File: config.mk
export PLATFORM = ihp-sg13g2
export DESIGN_NAME = submean_ch_sched
export DESIGN_NICKNAME = d
export VERILOG_FILES = /design/src/rtl/submean_ch_sched_pkg.sv /design/src/rtl/submean_ch_sched_rr_arbiter.sv /design/src/rtl/submean_ch_sched.sv
export SDC_FILE = /design/constraint.sdc
export NUM_CORES = 1
export LEC_CHECK = 0
export BUFFER_PORTS_ARGS = -buffer_cell sg13g2_buf_2
export CORE_MARGIN = 20
export CORE_UTILIZATION = 55
export CTS_BUF_LIST = sg13g2_buf_16
export CTS_CLUSTER_DIAMETER = 80
export DETAILED_ROUTE_END_ITERATION = 7
export GPL_TIMING_DRIVEN = 0
export HOLD_SLACK_MARGIN = 0.02
export PLACE_DENSITY = 0.85
export SYNTH_ARGS = -nofsm -noshare
export SYNTH_HDL_FRONTEND = slang
export SYNTH_SLANG_ARGS = --single-unit
export TNS_END_PERCENT = 10
File: constraint.sdc
create_clock -name clk -period 3.8 [get_ports clk]
set_input_delay 0.19 -clock clk [delete_from_list [all_inputs] [get_ports clk]]
set_output_delay 0.19 -clock clk [all_outputs]
set_load 0.1 [all_outputs]
File: src/rtl/submean_ch_sched_pkg.sv
// Shared constants and helpers for the mean-subtraction channel scheduler.
// Latency: n/a (constants and an elaboration-time function only).
// Backpressure: n/a.
// Contents: scheduler state encodings, clog2 used for CH_W and warm-counter widths.
package submean_sched_pkg;

  // Scheduler states, kept as plain constants so the encoding is visible in waves.
  localparam logic [1:0] ST_RUN   = 2'd0;
  localparam logic [1:0] ST_DRAIN = 2'd1;
  localparam logic [1:0] ST_FLUSH = 2'd2;

  // Ceiling log2, with clog2(1) = 0.
  function automatic int clog2(input int value);
    for (int r = 0; r < 31; r++) begin
      if ((1 << r) >= value) return r;
    end
    return 31;
  endfunction

endpackage

File: src/rtl/submean_ch_sched_rr_arbiter.sv
// Rotating-priority encoder: first requester after last_grant, wrapping modulo NUM_CH.
// Latency: purely combinational.
// Backpressure: en gates the grant; requests are not consumed here.
// Ports: req (per-channel request), last_grant, en -> gnt_valid, gnt_idx.
module rr_arbiter
  import submean_sched_pkg::*;
#(
  parameter int NUM_CH = 4,
  parameter int CH_W   = clog2(NUM_CH)
) (
  input  logic [NUM_CH-1:0] req,
  input  logic [CH_W-1:0]   last_grant,
  input  logic              en,
  output logic              gnt_valid,
  output logic [CH_W-1:0]   gnt_idx
);

  logic            w_found;
  logic [CH_W-1:0] w_pos;

  // Walk offsets 1..NUM_CH so last_grant itself is checked last.
  always_comb begin
    w_found = 1'b0;
    gnt_idx = '0;
    w_pos   = '0;
    for (int k = 1; k <= NUM_CH; k++) begin
      w_pos = CH_W'((int'(last_grant) + k) % NUM_CH);
      if (!w_found && req[w_pos]) begin
        w_found = 1'b1;
        gnt_idx = w_pos;
      end
    end
    gnt_valid = en && w_found;
  end

endmodule

File: src/rtl/submean_ch_sched.sv
// Round-robin scheduler feeding NUM_CH single-sample slots into one mean-subtraction datapath.
// Latency: sample captured on edge k can be issued after edge k+1; worst case NUM_CH beats.
// Backpressure: dp_valid/dp_data/dp_ch/dp_warm hold while dp_valid && !dp_ready; a second
//   sample on a still-pending channel overwrites its slot and sets the sticky overrun flag.
// Ports: clk, reset (async, active-high); ch_valid/ch_data per-channel inputs; flush and
//   overrun_clr controls; dp_valid/dp_ready/dp_data/dp_ch/dp_warm beat interface;
//   dp_clear accumulator-clear pulse; overrun sticky flags; busy during DRAIN/FLUSH.
module submean_ch_sched
  import submean_sched_pkg::*;
#(
  parameter int NUM_CH      = 4,
  parameter int DATA_WIDTH  = 16,
  parameter int WINDOW_SIZE = 16,
  parameter int CH_W        = clog2(NUM_CH)
) (
  input  logic                         clk,
  input  logic                         reset,
  input  logic [NUM_CH-1:0]            ch_valid,
  input  logic [NUM_CH*DATA_WIDTH-1:0] ch_data,
  input  logic                         flush,
  input  logic                         overrun_clr,
  output logic                         dp_valid,
  input  logic                         dp_ready,
  output logic [DATA_WIDTH-1:0]        dp_data,
  output logic [CH_W-1:0]              dp_ch,
  output logic                         dp_warm,
  output logic                         dp_clear,
  output logic [NUM_CH-1:0]            overrun,
  output logic                         busy
);

  localparam int              WC_W    = clog2(WINDOW_SIZE) + 1;
  localparam logic [WC_W-1:0] WC_FULL = WC_W'(WINDOW_SIZE);
  localparam logic [CH_W-1:0] LAST_CH = CH_W'(NUM_CH - 1);

  logic [1:0]            r_state;
  logic [CH_W-1:0]       r_clr_idx;
  logic [CH_W-1:0]       r_last_grant;
  logic [NUM_CH-1:0]     r_pending;
  logic [NUM_CH-1:0]     r_overrun;
  logic [DATA_WIDTH-1:0] r_slot [NUM_CH];
  logic [WC_W-1:0]       r_wcnt [NUM_CH];
  logic                  r_dp_valid;
  logic [DATA_WIDTH-1:0] r_dp_data;
  logic [CH_W-1:0]       r_dp_ch;
  logic                  r_dp_warm;

  logic                  w_load;
  logic                  w_arb_en;
  logic                  w_gnt_valid;
  logic [CH_W-1:0]       w_gnt_idx;
  logic [NUM_CH-1:0]     w_gnt_hot;
  logic [NUM_CH-1:0]     w_capture;
  logic [NUM_CH-1:0]     w_ovr_set;

  // Output register is free when empty or its current beat is being taken.
  assign w_load   = !r_dp_valid || dp_ready;
  // A flush arriving in RUN already blocks the grant on its own edge.
  assign w_arb_en = (r_state == ST_RUN) && !flush && w_load;

  rr_arbiter #(
    .NUM_CH (NUM_CH),
    .CH_W   (CH_W)
  ) u_arb (
    .req        (r_pending),
    .last_grant (r_last_grant),
    .en         (w_arb_en),
    .gnt_valid  (w_gnt_valid),
    .gnt_idx    (w_gnt_idx)
  );

  always_comb begin
    w_gnt_hot = '0;
    for (int i = 0; i < NUM_CH; i++) begin
      w_gnt_hot[i] = w_gnt_valid && (w_gnt_idx == CH_W'(i));
    end
    // Samples arriving during FLUSH are dropped and counted as lost.
    w_capture = (r_state == ST_FLUSH) ? '0 : ch_valid;
    // A granted channel hands its old sample out on this edge, so a new one is not a loss.
    w_ovr_set = ch_valid & ((r_state == ST_FLUSH) ? {NUM_CH{1'b1}} : (r_pending & ~w_gnt_hot));
  end

  always_ff @(posedge clk or posedge reset) begin
    if (reset) begin
      r_state      <= ST_RUN;
      r_clr_idx    <= '0;
      r_last_grant <= LAST_CH;
      r_pending    <= '0;
      r_overrun    <= '0;
      r_dp_valid   <= 1'b0;
      r_dp_data    <= '0;
      r_dp_ch      <= '0;
      r_dp_warm    <= 1'b0;
      for (int i = 0; i < NUM_CH; i++) begin
        r_slot[i] <= '0;
        r_wcnt[i] <= '0;
      end
    end else begin
      // A fresh loss on the same edge as the clear keeps its flag.
      r_overrun <= (overrun_clr ? '0 : r_overrun) | w_ovr_set;

      for (int i = 0; i < NUM_CH; i++) begin
        if (w_capture[i]) r_slot[i] <= ch_data[i*DATA_WIDTH +: DATA_WIDTH];
      end

      if (r_state == ST_FLUSH && r_clr_idx == LAST_CH) begin
        r_pending <= '0;
      end else begin
        r_pending <= (r_pending & ~w_gnt_hot) | w_capture;
      end

      if (w_gnt_valid) begin
        r_dp_valid   <= 1'b1;
        r_dp_data    <= r_slot[w_gnt_idx];
        r_dp_ch      <= w_gnt_idx;
        r_dp_warm    <= (r_wcnt[w_gnt_idx] == WC_FULL);
        r_last_grant <= w_gnt_idx;
        if (r_wcnt[w_gnt_idx] != WC_FULL) begin
          r_wcnt[w_gnt_idx] <= r_wcnt[w_gnt_idx] + WC_W'(1);
        end
      end

      case (r_state)
        ST_RUN: begin
          if (w_load && !w_gnt_valid) r_dp_valid <= 1'b0;
          if (flush) r_state <= ST_DRAIN;
        end
        ST_DRAIN: begin
          // Leave only once the in-flight beat (if any) has been accepted.
          if (w_load) begin
            r_state    <= ST_FLUSH;
            r_clr_idx  <= '0;
            r_dp_valid <= 1'b0;
          end
        end
        ST_FLUSH: begin
          r_wcnt[r_clr_idx] <= '0;
          if (r_clr_idx == LAST_CH) begin
            r_state <= ST_RUN;
          end else begin
            r_clr_idx <= r_clr_idx + CH_W'(1);
          end
        end
        default: r_state <= ST_RUN;
      endcase
    end
  end

  assign dp_valid = r_dp_valid;
  assign dp_data  = r_dp_data;
  assign dp_warm  = r_dp_warm;
  // During FLUSH the channel tag names the accumulator being cleared.
  assign dp_ch    = (r_state == ST_FLUSH) ? r_clr_idx : r_dp_ch;
  assign dp_clear = (r_state == ST_FLUSH);
  assign overrun  = r_overrun;
  assign busy     = (r_state != ST_RUN);

endmodule
==> flow_summary.toml, run 1 <==
[critical_path]
worstPathCellList = "buf_16 -> nand3b_1 -> nand3_1 -> nand2_2 -> buf_4 -> buf_1 -> buf_2 -> buf_1 -> mux4_1 -> mux2_1"
cpMaxStageDelayCell = "buf_1"
crit_type = "reg2reg"
path_max_fanout = 8
crit_family = "buffers and inverters"
worst_setup_path_end_kind = "flip-flop"
max_stage_delay_ns = 0.35
arrival_ns = 2.50
crit_path_frequent_cell = "buf_1"
required_ns = 3.96
critical_path_buf_inv_count = 5
crit_path_start_kind = "flip-flop"

[timing]
fin_worst_skew_ns = 0.0135
worst_pin_slew_ns = 0.439
timing.fmax_mhz = 427
drv_fanout = 1
finalSetupViolCount = 0
setup-tns-final_ns = 0
maxSlewHeadroom_pct = 82.5
layout_min_cycle_time_ns = 2.34
hold_viol = 0
slew_violations = 0
timing.final.crit_share_pct = 61.7
rsz0062_at_grt = "no"

[die]
die_h_um = 173
initial_utilization_pct = 57.3
num_tap_cells = 0
dieArea_um2 = 30100
die_w_um = 173
ios = 99
core_area_um2 = 17100
fp-row-count = 34

[cts]
clockBufferDepth = 3
clock_sinks = 118
clk_pin_slew_worst_paths_ns = 0.02
cts_made_buffers = 49
htreeDepth = 5
cts_root_buffer = "buf_16"
cts_tree = "built"
postCtsHoldBufs = 0
ctsResizeCount = 0
clk_latency_ns = 0.29
postCtsSetupRepairBufs = 0

[detailed_routing]
wl_metal2_um = 13000
drt.antenna.violating_nets = 0
metal4_length_um = 2010
drt-total-wl_um = 24800
first_pass_iters = 4
wire_per_inst_um = 41.8
vias_per_cell = 7.28
vias = 4334
wl_metal3_um = 9850
route.detailed.drc = 0
initialDrtViolationCount = 278

[grt]
grt_max_degree = 17
grt_pass1_wl_um = 36900
overflow = 0
antenna_found_initial = 0
grt_use_total_pct = 11.2
grt_pass1_vias = 4474

[placed_design]
numPortBuffers = 98
gp_congestion = 0.543
dp.cells = 536
dpl.hpwl_um = 15000

[run]
max_cap_violations = 0

[synth]
ys_ff_latch = 118
ys_warn_count = 1
synth_area_um2 = 9790
synth_fp_nets = 476
avgSynthCellArea_um2 = 24.3
ys.flop_type = "dfrbpq_1"
syn_inst = 403
seq_area_frac_synth_pct = 59.0
ys_types = 32

[power]
p_per_area_nw_per_um2 = 563
power_leakage_uw = 0.405
power.total_uw = 7430
ir_drop_mv = 2.97

[outcome]
status = "finished, violations left"
violations = "fanout limit"

[cells_and_area]
diodes = 0
area_growth_pct = 34.9
finalNonFillerCells = 595
fin_nets = 660
drive_gt1_share_pct = 27.6
finish.utilization_pct = 77.3

[worst_hold_path]
hp-class = "in2reg"
-- per-layer routing --
metal | vias up | share of wire, % | GRT usage, %
Metal1 | 1943 | - | -
Metal2 | 2139 | 52 | 30.1
Metal5 | - | 0.024 | 0
Metal4 | 6 | 8.1 | 1.06
Metal3 | 246 | 40 | 15.4
-- kinds of logic after synthesis --
logic type / after synthesis / synth area share [%]
compound gates: 62 / 6.15
xor+xnor: 4 / 0.593
buf+inv: 39 / 3.91
flops: 118 / 59.0
mux: 104 / 23.6
simple gates: 76 / 6.76
-- area by class of cell --
cell class	instances	area [um^2]
flip-flops and latches	118	5780
fillers	515	3880
multi-input cells	246	3630
clock buffers	49	2220
repair buffers	133	1140
plain buffers	27	318
inverters	12	65.3
clock inverters	10	54.4
-- path summary, 6_finish.rpt --
path,startpoint,to,slack (ns),cells after the start
setup / recovery,r_last_grant[1]$_DFFE_PP1P_,dp_data[7]$_DFFE_PP0P_,1.46,10
hold / removal,ch_data[24],r_slot[40]$_DFFE_PP0P_,0.1,2
setup reg to reg,r_last_grant[1]$_DFFE_PP1P_,dp_data[7]$_DFFE_PP0P_,1.46,10
hold reg to reg,dp_data[13]$_DFFE_PP0P_,dp_data[13]$_DFFE_PP0P_,0.31,1
max in group asynchronous,reset,r_slot[39]$_DFFE_PP0P_,2.65,6
min in group asynchronous,reset,r_wcnt[0]$_DFF_PP0_,0.38,3
-- layout by cell type, fill, tap and decap left out, drive strengths merged, types with 3 or more instances in the layout --
master  synthesis  routed
buf            27     209
dfrbpq        118     118
mux2           83      83
a21oi          32      32
nand2          25      25
inv            12      22
mux4           21      21
o21ai          20      20
nor2           12      12
nand2b          9       9
nor2b           9       9
and2            6       6
or2             5       5
a21o            5       5
xor2            4       4
a22oi           3       3
-- registers in the layout, indices dropped and copies added (netlist names) --
signal / flops
r_clr_idx: 2
r_slot: 64
r_last_grant: 2
dp_valid: 1
r_pending: 4
dp_warm: 1
dp_data: 16
r_dp_ch: 2
overrun: 4
r_state: 2
r_wcnt: 20
-- through the flow --
stage | setup slack, ns | hold slack (ns) | area [um^2]
2_1_floorplan | 1.38 | 0.262 | 9790
3_3_place_gp | 0.712 | 0.275 | 10700
3_5_place_dp | 1.60 | 0.276 | 10900
4_1_cts | 1.45 | 0.0755 | 13200
5_1_grt | 1.30 | 0.0703 | 13200
6_report | 1.46 | 0.0997 | 13200
-- worst reg2reg max path, stage delays in order (launching register included) --
cell and delay, ns:
dfrbpq_1 0.21, buf_16 0.10, nand3b_1 0.08, nand3_1 0.17, nand2_2 0.14, buf_4 0.16, buf_1 0.35, buf_2 0.22
buf_1 0.32, mux4_1 0.33, mux2_1 0.14
-- where the power goes --
group          internal (uW)  switching [uW]
Clock                   1870             615
Combinational           1050            1310
Sequential              2370             219
-- synth_stat cells, types with 3 or more instances --
cell type,number,area [um^2]
inv_1,12,65.3
a22oi_1,3,32.5
o21ai_1,20,181
dfrbpq_1,118,5780
a21oi_1,31,281
mux4_1,21,800
buf_1,14,102
mux2_1,83,1510
nor2b_1,8,72.6
xor2_1,4,58.1
or2_1,5,45.4
a21o_1,5,63.5
buf_2,8,72.6
nand2_1,24,174
and2_1,6,54.4
nor2_1,12,87.1
nand2b_1,9,81.6
Note: power is estimated with default switching activity, not from simulation.
==> run 2: changes to the inputs <==
Settings changed: CORE_UTILIZATION 55 to 51, PLACE_DENSITY 0.85 to 0.82.
Clock period 3.8 ns to 1.9 ns, I/O delays scaled along.
==> flow_summary.toml, run 2 (synthesized netlist as in run 1, its figures left out) <==
[critical_path]
rrSetupSlack_ns = -0.02
reg2reg_to = "r_wcnt[11]$_DFF_PP0_"
crit_type = "reg2reg"
r2r-start = "r_last_grant[1]$_DFFE_PP1P_"
arrival_ns = 2.05
reg2regPathDepth = 11
path_max_fanout = 8
required_ns = 2.03
worst_setup_path_end_kind = "flip-flop"
crit_path_start_kind = "flip-flop"

[grt]
grt_use_total_pct = 12.9
grt_max_degree = 17
antenna_found_initial = 0
grt_pass1_vias = 4929
grt_pass1_wl_um = 43400
overflow = 0

[cells_and_area]
finish.utilization_pct = 78.4
area_growth_pct = 46.4
multi_input_area_um2 = 3640
drive_gt1_share_pct = 27.6
mostFrequentLayoutCell = "dfrbpq_1"
largest_register_ffs = 64
nFillCells = 496
diodes = 0
fin_area_um2 = 14300
final_cell_mix = "dfrbpq_1, buf_2, mux2_1, dlygate4sd3_1, buf_16"
regMostFlops = "r_slot"
regArea_um2 = 5780
fin_nets = 729

[detailed_routing]
wire_per_inst_um = 50.6
metal4_length_um = 5080
first_pass_iters = 4
vias = 5218
wl_metal2_um = 16300
vias_per_cell = 7.86
route.detailed.drc = 0
drt-total-wl_um = 33600
wl_metal3_um = 12200
drt.antenna.violating_nets = 0
initialDrtViolationCount = 504

[die]
fp-row-count = 35
num_tap_cells = 0
die_w_um = 179
die_h_um = 179
core_area_um2 = 18300
dieArea_um2 = 31900
initial_utilization_pct = 53.5
ios = 99

[timing]
worst_pin_slew_ns = 0.368
holdWs_ns = 0.0248
timing.final.crit_share_pct = 101
hold_viol = 0
drv_fanout = 1
layout_min_cycle_time_ns = 1.92
slew_violations = 0
finalSetupViolCount = 5
setup_ws_ns = -0.0152
timing.fmax_mhz = 522
maxSlewHeadroom_pct = 85.3
fin_worst_skew_ns = 0.0121

[cts]
clk_latency_ns = 0.29
cts_tree = "built"
clk_pin_slew_worst_paths_ns = 0.02
cts_made_buffers = 49
clock_sinks = 118
htreeDepth = 5
cts_root_buffer = "buf_16"
clockBufferDepth = 3

[power]
p_int_uw = 10800
comb_power_share_pct = 33.8
swShare_pct = 31.2
power.net_switching_uw = 4890
p_clk_share_pct = 32.6
p_per_area_nw_per_um2 = 1090
ir_drop_mv = 10.1
p_seq_share_pct = 33.6
power_leakage_uw = 0.442

[placed_design]
numPortBuffers = 98
post_dp_cell_area_um2 = 10900
dpl.hpwl_um = 15000
gp_congestion = 0.467

[worst_hold_path]
hold_depth = 2
hp-start = "ch_data[11]"
hp-class = "in2reg"
min_to = "r_slot[59]$_DFFE_PP0P_"

[outcome]
violations = "fanout limit, setup timing"
status = "finished, violations left"

[run]
max_cap_violations = 0
run 2: power by group through the flow:
stage | combinational (uW) | clock [uW] | sequential [uW]
after floorplan | 2860 | 0 | 5720
after global placement | 4250 | 0 | 5090
after detailed placement | 4430 | 0 | 5120
after CTS | 4660 | 4980 | 5140
after global routing | 5440 | 5200 | 5310
final | 5300 | 5110 | 5260
run 2: what timing repair did:
| item | 4_1_cts | 5_1_grt |
|---|---|---|
| gates cloned | 0 | 0 |
| resized for setup | 7 | 10 |
| endpoints found under the hold margin | 57 | 3 |
| pin swaps | 1 | 3 |
| setup buffers | 1 | 8 |
| setup endpoints to repair | 37 | 59 |
| hold buffers | 57 | 3 |
run 2: critical path, stage by stage, from the launching register on:
cell and delay (ns):
dfrbpq_1 0.22, buf_16 0.11, nand2_1 0.11, a21o_1 0.17
a221oi_1 0.13, buf_2 0.17, mux4_1 0.15, buf_2 0.09
buf_2 0.13, xor2_1 0.21, a21oi_1 0.14, nor2_1 0.14
run 2: metrics by stage:
step | TNS (ns) | setup WS [ns] | power [uW] | std cells
global route | -0.933 | -0.0748 | 16000 | 664
global placement | 0 | 0.155 | 9340 | 501
CTS | 0 | 0.0205 | 14800 | 654
finish | -0.0369 | -0.0152 | 15700 | 664
detailed placement | -3.07 | -0.250 | 9550 | 537
floorplan | 0 | 0.285 | 8580 | 403
run 2: worst max path at each step:
stage	end	startpoint	cells past startpoint
CTS	r_slot[48]$_DFFE_PP0P_	r_state[1]$_DFFE_PP0P_	9
global route	r_wcnt[1]$_DFF_PP0_	r_last_grant[1]$_DFFE_PP1P_	10
floorplan	dp_ch[0]	r_state[1]$_DFFE_PP0P_	4
global placement	dp_data[12]$_DFFE_PP0P_	reset	2
detailed placement	dp_data[8]$_DFFE_PP0P_	r_last_grant[1]$_DFFE_PP1P_	10
finish	r_wcnt[11]$_DFF_PP0_	r_last_grant[1]$_DFFE_PP1P_	11
run 2: layer usage:
layer   share of wire (%)  global-route usage, %
Metal2                 49                   34.6
Metal4                 15                   3.02
Metal5              0.066                      0
Metal3                 36                   16.4
run 2: cell type report:
cell class / instances / share of cell area (%)
flip-flops and latches: 118 / 40.3
multi-input cells: 246 / 25.4
plain buffers: 26 / 2.20
inverters: 12 / 0.468
clock buffers: 49 / 15.5
clock inverters: 10 / 0.380
repair buffers: 203 / 15.7
==> run 3: changes to the inputs <==
Settings changed: REMOVE_ABC_BUFFERS set to 1.
==> flow_summary.toml, run 3 (synthesized netlist as in run 1, its figures left out) <==
[critical_path]
critical_path_buf_inv_count = 3
reg2regPathDepth = 10
worst_setup_path_end_kind = "flip-flop"
worstPathCellList = "mux2_1 -> a22oi_1 -> o21ai_1 -> buf_4 -> buf_8 -> mux4_1 -> nand4_1 -> xor2_1 -> buf_2 -> a21oi_1"
path_max_fanout = 8
rrSetupSlack_ns = 0.02
arrival_ns = 2.02
crit_path_start_kind = "flip-flop"
r2r-start = "r_last_grant[1]$_DFFE_PP1P_"
cp-startpoint = "r_last_grant[1]$_DFFE_PP1P_"
cpMaxStageDelayCell = "mux4_1"
crit_family = "multiplexers"
required_ns = 2.04
reg2reg_to = "r_wcnt[19]$_DFF_PP0_"
crit_type = "reg2reg"
max_stage_delay_ns = 0.29

[cts]
cts_root_buffer = "buf_16"
clockBufferDepth = 3
cts_tree = "built"
clk_latency_ns = 0.28
clk_pin_slew_worst_paths_ns = 0.02
clock_sinks = 118
cts_made_buffers = 49
htreeDepth = 5

[timing]
layout_min_cycle_time_ns = 1.88
setup-tns-final_ns = 0
worst_pin_slew_ns = 0.370
timing.final.crit_share_pct = 98.8
holdWs_ns = 0.0459
finalSetupViolCount = 0
drv_fanout = 1
fin_worst_skew_ns = 0.00895
timing.fmax_mhz = 533
hold_viol = 0
slew_violations = 0
maxSlewHeadroom_pct = 85.3
rsz0062_at_grt = "yes"

[die]
num_tap_cells = 0
fp-row-count = 35
die_w_um = 179
core_area_um2 = 18300
die_h_um = 179
initial_utilization_pct = 53.5
ios = 99
dieArea_um2 = 31900

[grt]
grt_use_total_pct = 11.3
grt_pass1_wl_um = 38600
overflow = 0
grt_max_degree = 17
grt_pass1_vias = 4675
antenna_found_initial = 0

[cells_and_area]
fin_area_um2 = 14200
drive_gt1_share_pct = 25.0
finish.utilization_pct = 77.7
regMostFlops = "r_slot"
mostFrequentLayoutCell = "dfrbpq_1"
fin_nets = 726
diodes = 0
final_cell_mix = "dfrbpq_1, buf_2, mux2_1, dlygate4sd3_1, buf_1"
largest_register_ffs = 64
finalNonFillerCells = 661
area_growth_pct = 45.2

[power]
p_per_area_nw_per_um2 = 1060
comb_power_share_pct = 32.2
ir_drop_mv = 13.1
p_int_uw = 10600
power_leakage_uw = 0.437
p_seq_share_pct = 34.7
power.net_switching_uw = 4450
p_clk_share_pct = 33.2
swShare_pct = 29.6

[placed_design]
post_dp_cell_area_um2 = 10700
dpl.hpwl_um = 15500
numPortBuffers = 98
gp_congestion = 0.522
dp.cells = 523

[detailed_routing]
wl_metal3_um = 10400
metal4_length_um = 2550
drt-total-wl_um = 27200
route.detailed.drc = 0
wl_metal2_um = 14100
first_pass_iters = 5
vias_per_cell = 7.08
drt.antenna.violating_nets = 0
initialDrtViolationCount = 368
wire_per_inst_um = 41.2
vias = 4683

[worst_hold_path]
hp-start = "ch_data[22]"
min_to = "r_slot[38]$_DFFE_PP0P_"
hold_depth = 2
hp-class = "in2reg"

[run]
max_cap_violations = 0

[outcome]
violations = "fanout limit"
status = "finished, violations left"
run 3: per-layer routing:
layer | up-vias | track usage [%] | share of wire, %
Metal4 | 14 | 1.33 | 9.4
Metal1 | 2075 | - | -
Metal5 | - | 0 | 0.81
Metal3 | 330 | 15.6 | 38
Metal2 | 2264 | 30.1 | 52
run 3: through the flow:
stage / setup slack, ns / power (uW)
after floorplan: -0.583 / 8450
after global placement: -1.29 / 9310
after detailed placement: -0.393 / 9410
after CTS: 0.0159 / 14700
after global routing: -0.0444 / 15500
final: 0.0228 / 15100
run 3: how the worst max path moves through the flow:
stage	end	slack [ns]	cells after the start
floorplan	dp_warm$_DFFE_PP0P_	-0.58	7
global placement	dp_warm$_DFFE_PP0P_	-1.29	7
detailed placement	dp_warm$_DFFE_PP0P_	-0.39	9
CTS	r_slot[9]$_DFFE_PP0P_	0.02	7
global route	r_wcnt[19]$_DFF_PP0_	-0.04	10
finish	r_wcnt[19]$_DFF_PP0_	0.02	10
run 3: what timing repair did:
item / 4_1_cts / 5_1_grt
hold buffers: 64 / 1
pin swaps: 3 / 3
endpoints found under the hold margin: 63 / 1
gates resized for setup: 6 / 7
endpoints found under the setup margin: 31 / 33
setup buffers: 8 / 7
run 3: cell type report:
class	count	area, um^2
clock buffers	49	2220
clock inverters	10	54.4
fillers	549	4070
inverters	12	65.3
multi-input cells	246	3630
flip-flops and latches	118	5780
repair buffers	226	2460
run 3: power by group through the flow:
stage,registers [uW],logic [uW],clock network (uW)
3_5_place_dp,5140,4270,0
2_1_floorplan,5760,2700,0
6_report,5220,4840,5000
5_1_grt,5290,5040,5140
4_1_cts,5160,4560,4960
3_3_place_gp,5130,4170,0
run 3: worst reg2reg max path, stage by stage (launching register included):
cell,delay (ns)
dfrbpq_2,0.24
mux2_1,0.20
a22oi_1,0.15
o21ai_1,0.08
buf_4,0.12
buf_8,0.10
mux4_1,0.29
nand4_1,0.20
xor2_1,0.14
buf_2,0.11
a21oi_1,0.10
